**config.mk**
```make
export PLATFORM = ihp-sg13g2
export DESIGN_NAME = perf_counter_stream_reader
export DESIGN_NICKNAME = d
export VERILOG_FILES = /design/src/rtl/perf_counter_stream_reader.sv
export SDC_FILE = /design/constraint.sdc
export NUM_CORES = 2
export LEC_CHECK = 0
export BUFFER_PORTS_ARGS = -buffer_cell sg13g2_buf_2
export CAP_MARGIN = 5
export CORE_MARGIN = 22
export CORE_UTILIZATION = 30
export CTS_BUF_LIST = sg13g2_buf_4 sg13g2_buf_8
export DETAILED_ROUTE_END_ITERATION = 7
export PLACE_DENSITY_LB_ADDON = 0.15
export SYNTH_ARGS = -nofsm -noshare
export SYNTH_HDL_FRONTEND = slang
export SYNTH_SLANG_ARGS = --single-unit
```
**constraint.sdc**
```tcl
create_clock -name clk -period 2.1 [get_ports clk]
set_clock_uncertainty 0.2 [all_clocks]
set_input_delay 0.525 -clock clk [delete_from_list [all_inputs] [get_ports clk]]
set_output_delay 0.525 -clock clk [all_outputs]
set_load 0.005 [all_outputs]
```
**src/rtl/perf_counter_stream_reader.sv**
```systemverilog
// Snapshot reader for the event counter bank: captures counters plus
// overflow map and streams them as one AXI-Stream frame (PEC_STREAM_HEADER_EN adds a header beat).
module perf_counter_stream_reader #(
   parameter int NUM_COUNTERS     = 115,
   parameter int COUNTER_WIDTH    = 7,
   parameter int DATA_WIDTH       = 64,
   parameter int DROP_COUNT_WIDTH = 16
) (
   input  logic                                  clk,
   input  logic                                  rst_n,
   input  logic [NUM_COUNTERS*COUNTER_WIDTH-1:0] counters_flat,
   input  logic [NUM_COUNTERS-1:0]               overflow_map,
   input  logic                                  snapshot_req,
   output logic                                  busy,
   output logic [DROP_COUNT_WIDTH-1:0]           drop_count,
   output logic [DATA_WIDTH-1:0]                 m_axis_tdata,
   output logic                                  m_axis_tvalid,
   input  logic                                  m_axis_tready,
   output logic                                  m_axis_tlast
);

   localparam int PAYLOAD_BITS = NUM_COUNTERS*COUNTER_WIDTH + NUM_COUNTERS;
   localparam int NUM_BEATS    = (PAYLOAD_BITS + DATA_WIDTH - 1) / DATA_WIDTH;
   localparam int FRAME_BITS   = NUM_BEATS * DATA_WIDTH;
   localparam int BEAT_W       = (NUM_BEATS > 1) ? $clog2(NUM_BEATS) : 1;
   localparam logic [BEAT_W-1:0] LAST_BEAT = BEAT_W'(NUM_BEATS - 1);

   typedef enum logic [1:0] {
      IDLE   = 2'd0,
`ifdef PEC_STREAM_HEADER_EN
      HEADER = 2'd2,
`endif
      SEND   = 2'd1
   } state_t;

   state_t                state, state_nx;
   logic [FRAME_BITS-1:0] snap;
   logic [BEAT_W-1:0]     beat;
   logic                  hs;
   logic                  capture;
   logic                  last_hs;

   assign hs      = m_axis_tvalid & m_axis_tready;
   assign capture = (state == IDLE) & snapshot_req;
   assign last_hs = (state == SEND) & hs & (beat == LAST_BEAT);

   assign m_axis_tvalid = (state != IDLE);
   assign busy          = (state != IDLE);
   assign m_axis_tlast  = (state == SEND) & (beat == LAST_BEAT);

`ifdef PEC_STREAM_HEADER_EN
   logic [15:0] seq;
   logic [15:0] hdr_drop;
   logic [31:0] dc_ext;
   logic [15:0] drop_sat;

   assign dc_ext   = 32'(drop_count);
   assign drop_sat = (|dc_ext[31:16]) ? 16'hFFFF : dc_ext[15:0];

   assign m_axis_tdata =
      (state == HEADER) ? DATA_WIDTH'({16'(NUM_BEATS), hdr_drop, seq}) :
      (state == SEND)   ? snap[DATA_WIDTH-1:0] : '0;

   // Header fields: drop count frozen at capture, sequence bumps per frame
   always_ff @(posedge clk or negedge rst_n) begin
      if (!rst_n) begin
         seq      <= '0;
         hdr_drop <= '0;
      end else begin
         if (capture) hdr_drop <= drop_sat;
         if (last_hs) seq <= seq + 16'd1;
      end
   end
`else
   assign m_axis_tdata = (state == SEND) ? snap[DATA_WIDTH-1:0] : '0;
`endif

   // State register
   always_ff @(posedge clk or negedge rst_n) begin
      if (!rst_n) state <= IDLE;
      else        state <= state_nx;
   end

   // Next-state logic
   always_comb begin
      state_nx = state;
      unique case (state)
         IDLE: begin
`ifdef PEC_STREAM_HEADER_EN
            if (snapshot_req) state_nx = HEADER;
`else
            if (snapshot_req) state_nx = SEND;
`endif
         end
`ifdef PEC_STREAM_HEADER_EN
         HEADER: if (hs) state_nx = SEND;
`endif
         SEND: if (last_hs) state_nx = IDLE;
         default: state_nx = IDLE;
      endcase
   end

   // Holding register shifts one beat down per payload handshake
   always_ff @(posedge clk or negedge rst_n) begin
      if (!rst_n) begin
         snap <= '0;
         beat <= '0;
      end else if (capture) begin
         snap <= FRAME_BITS'({overflow_map, counters_flat});
         beat <= '0;
      end else if ((state == SEND) && hs) begin
         snap <= snap >> DATA_WIDTH;
         beat <= (beat == LAST_BEAT) ? '0 : beat + BEAT_W'(1);
      end
   end

   // Saturating count of requests arriving while a frame is in flight
   always_ff @(posedge clk or negedge rst_n) begin
      if (!rst_n) begin
         drop_count <= '0;
      end else if (snapshot_req && (state != IDLE) && (drop_count != '1)) begin
         drop_count <= drop_count + DROP_COUNT_WIDTH'(1);
      end
   end

endmodule

```
## Word-level counts from Yosys, hierarchy flattened

Cells that the tools add are included.

- Bits in registers: 982
- Output and inout bits: 83
- Logic and storage cells: 32

- Add/sub/neg operators: 2
- Eq/ne operators: 5
- Mux-type cells: 9
- Bitwise operators: 5
- Reductions and logical operators: 7

Operators by type and width:

| kind | number |
|---|---|
| $mux W960 | 2 |
| $mux W64 | 1 |
| $add A16 B1 Y16 const B | 1 |
| $ne A16 B16 Y1 const B | 1 |
| $mux W4 | 3 |
| $and A1 B1 Y1 | 5 |
| $add A4 B1 Y4 const B | 1 |
| $eq A4 B4 Y1 const B | 1 |
| $mux W2 | 2 |
| $ne A2 B2 Y1 const B | 2 |
| $pmux W2 S2 | 1 |
| $reduce_bool A2 Y1 | 2 |
| $logic_and A1 B1 Y1 | 3 |
| $eq A2 B1 Y1 const B | 1 |
| $logic_not A2 Y1 | 1 |
| $reduce_and A2 Y1 | 1 |

## Depth between registers and ports, before layout

- Depth after elaboration: 6
- Gate-level depth with buffers: 9
- Mapped depth without buffers: 4

## Worst setup path after synthesis

OpenSTA, ideal clock, no wires.

- Path type: input-to-reg
- From: input port snapshot_req
- To: register drop_count[12]
- Setup time: 122 ps
- Arrival: 1,302 ps
- Data required time: 1,778 ps
- Path slack: 476 ps
- Stages: 7
- Path through: buf_2 and4_1 buf_4 nand2_1 buf_4 nor4_1 mux2_1

- Word-level cells in the longest chain between the ends: 2

Ends and longest elaborated chain:

| element | RTL line | text |
|---|---|---|
| start: declaration | 13 | `input logic snapshot_req,` |
| $logic_and A1 B1 Y1 (2 in series) | 121 | `end else if (snapshot_req && (state != IDLE) && (drop_count != '1)) begin` |
| end signal: assignment | 122 | `drop_count <= drop_count + DROP_COUNT_WIDTH'(1);` |
| end: declaration | 15 | `output logic [DROP_COUNT_WIDTH-1:0] drop_count,` |

Every way passes these cells.
A chain may end at the register's enable or synchronous reset.

## Worst setup path in the final report

- From: input port m_axis_tready
- To: register snap[825]

- Word-level cells in the longest chain between the ends: 3

Ends and longest elaborated chain:

| element | RTL line | text |
|---|---|---|
| start: declaration | 18 | `input logic m_axis_tready,` |
| $and A1 B1 Y1 | 43 | `assign hs = m_axis_tvalid & m_axis_tready;` |
| $logic_and A1 B1 Y1 | 111 | `end else if ((state == SEND) && hs) begin` |
| $reduce_bool A2 Y1 (no line) | -- |  |
| end signal: assignment | 109 | `snap <= FRAME_BITS'({overflow_map, counters_flat});` |
| end signal: assignment | 112 | `snap <= snap >> DATA_WIDTH;` |
| end: declaration | 37 | `logic [FRAME_BITS-1:0] snap;` |

Every way passes these cells.

==> impl_results.md <==
- Nets: 8,697
- Yosys synthesis warning count: 1
- Worst Hold Endpoint: snap[911]
- Yosys cell types: 28
- Most common cell on crit path: buf_8
- Pin count of the biggest net entering global routing: 17
- Critical path arrival: 2.17 ns
- Die Height: about 570 um
- Peak Freq: between 400 and 500 MHz
- RSZ-0062 raised after global routing: yes
- DRC Markers: 0
- Post-route setup TNS: 0 ns
- Period utilization: 0.964
- Share of layout cells above drive strength 1: 0.193
- Starting DRT DRC Count: 2,202
- Reg2reg end: snap[825]
- CTS clk-pin slew, worst paths: 0.03 ns
- Number of global-route vias before repair: 47,704
- Register area share after synthesis: 0.551
- Final Hold Viols: 0
- Metal3 routed WL: approximately 130,000 um
- 1st-pass router iterations: 5
- Hold WC Path Type: flop to flop
- Setup violations, final: 0
- Rel. slew slack: 0.833
- Inserted Diodes: 0
- Pins over their fanout limit: 1
- Die width: 572 um
- CTS root buf: buf_8
- Most numerous cell in the Yosys netlist: nand2_1
- CTS Buf Count: 168
- Final wirelength: 276,000 um
- CTS tree: done
- Yosys top cell by area: dfrbpq_1
- IO buf count: ~1,000
- Die Area: 327,000 um2
- Pin slew with the least headroom to its limit: 0.418 ns
- Hold depth: 2
- Crit path max fanout: 8
- CP required: 2.24 ns
- R2r worst-path depth: 10
- Metal4 WL: 7590 um
- First-pass GRT wire length: around 400,000 um
- Uppermost layer routed: Metal5
- VDD IR max: 0.0321 V
- Level count of the clock H-tree: 5
- Crit-path cells: dlygate4sd3_1 > buf_2 > and2_1 > buf_8 > buf_8 > buf_8 > buf_4 > buf_1 > and2_1 > a21oi_1 > o21ai_1
- Initial antenna violation count: 3
- Final slew viol count: 0
- Metal2 WL: between 100,000 and 150,000 um
- Post-DP HPWL: 219,000 um
- Synthesized area per cell: 16.2 um2
- Num ports: slightly above 1,000
- FP Rows: 139
- Bufs on Longest Clock Path: 4
- Top cells by area, synth: dfrbpq_1 55%, a21oi_1 10%, and2_1 10%
- Final min period: approximately 2.0 ns
- Total GRT Usage: 0.105
- Max-cap violation count: 0
- Skew-Pair Late Insertion Delay: 0.49 ns
- Status: complete, but fails checks
- Vias: 45,323
- Tapcells: 0
- Setup crit end kind: flop
- PD cells: roughly 500 nW/um2
- HP Start: snap[911]
- GPL Wtd Cong: approximately 0.61
- CP max stage cell: dlygate4sd3_1
- Max incr delay on CP: 0.38 ns
- Synth top cells by count: 992 x nand2_1, 941 x dfrbpq_1, 932 x a21oi_1
- Failing checks: fanout limit
- Cells after Synth: 5,157
- Syn_nets: 6,081
- WL per Instance: about 35 um
- Worst slack at placement: -0.0229 ns
- Fraction of synthesized cell area taken by the top area cell type: 0.551
- Final antenna-violating net count: 0
- Setup ws final: 0.0754 ns
- Area of the core: 277,000 um2
- Layout fillers: 16,732
- CTS Sinks: around 940
- Leakage: between 10,000 and 15,000 nW
- Initial core utilization: 0.302
- Synthesis-stage register bit count: ~940
- Startpoint Class: input pin
- DR vias/cell: 5.82
- Top FF cell, synth: dfrbpq_1
- GRT Residual Overflow: 0
- Worst R2R Start: state[0]
- WS Path Type: input pin to flop
- Area Growth Syn to Fin: 39.3%
- Post-synthesis cell area: 83,700 um2
- R2r setup slk: about 0.28 ns
==> cell families (layout without fill, tap and decap cells) <==
family / count (synthesis) / after routing / synth area share
xor+xnor: 6 / 6 / 0.00104
mux: 2 / 2 / 0.000434
simple gates: 1959 / 1959 / 0.192
flops: 941 / 941 / 0.551
compound gates: 1793 / 1793 / 0.195
buf+inv: 456 / 3085 / 0.0616
==> area by class of cell <==
cell class | instances | area [um2] | area share
inverter | 7 | 39.9 | 0.000342
timing repair buffer | 2895 | 33800 | 0.290
multi-input combinational | 3760 | 32400 | 0.278
clock buffer | 179 | 4220 | 0.0362
sequential | 941 | 46100 | 0.395
clock inverter | 4 | 23.6 | 0.000202
==> registers in the layout (all words and copies together) (netlist names) <==
name,count
state,1
drop_count,16
beat,4
snap,920
==> critical path: cells and delay by family <==
| kind | cells | cell delay [ns] |
|---|---|---|
| AO/OA/AOI/OAI | 2 | 0.13 |
| AND/OR/NAND/NOR | 2 | 0.40 |
| buffers and inverters | 7 | 1.10 |
==> power breakdown <==
| group | switching, W | internal [W] |
|---|---|---|
| clock | 0.00499 | 0.00630 |
| sequential | 0.00241 | 0.0330 |
| combinational | 0.00498 | 0.00551 |
| total | 0.0124 | 0.0448 |
==> stage by stage <==
step	power, W	cells	hold WS [ns]	cell area (um2)	util
after floorplan	0.0404	5157	0.0730	83700	-
after global placement	0.0449	6667	0.0822	96900	0.349
final	0.0572	7786	0.0918	117000	0.420
after global routing	0.0597	7786	0.0886	117000	0.420
after detailed placement	0.0450	6675	0.0877	97000	0.349
after CTS	0.0573	7782	0.0668	116000	0.419
==> routing by layer <==
layer	global-route usage	up-vias
Metal5	0.000195	-
Metal4	0.00294	12
Metal3	0.186	836
Metal2	0.237	21138
Metal1	-	23337
==> cell usage in the layout (no fill, tap or decap), types with 8 or more instances in the layout <==
master,count
buf_8,267
buf_1,656
dfrbpq_1,940
a21oi_1,932
nand2_1,992
and2_1,924
inv_1,9
buf_16,15
dlygate4sd3_1,923
o21ai_1,857
buf_4,29
nand3_1,8
buf_2,1184
nor2_1,10
==> worst max-delay path by stage <==
stage / from / end / depth (start not counted)
after CTS: state[0] / m_axis_tdata[47] / 5
after detailed placement: snapshot_req / snap[404] / 10
after global routing: state[0] / m_axis_tdata[49] / 5
after floorplan: snapshot_req / drop_count[12] / 7
after global placement: m_axis_tready / snap[43] / 8
final: m_axis_tready / snap[825] / 11
==> repair_timing <==
| action | in CTS | in global routing |
|---|---|---|
| hold buffers | 922 | 1 |
| setup buffers | 2 | 3 |
| endpoints found under the hold margin | 922 | 1 |
| setup endpoints to repair | 56 | 41 |
| resized for setup | 6 | 25 |
| pin swaps | 1 | 1 |
Power figures use the tool's default switching activity.
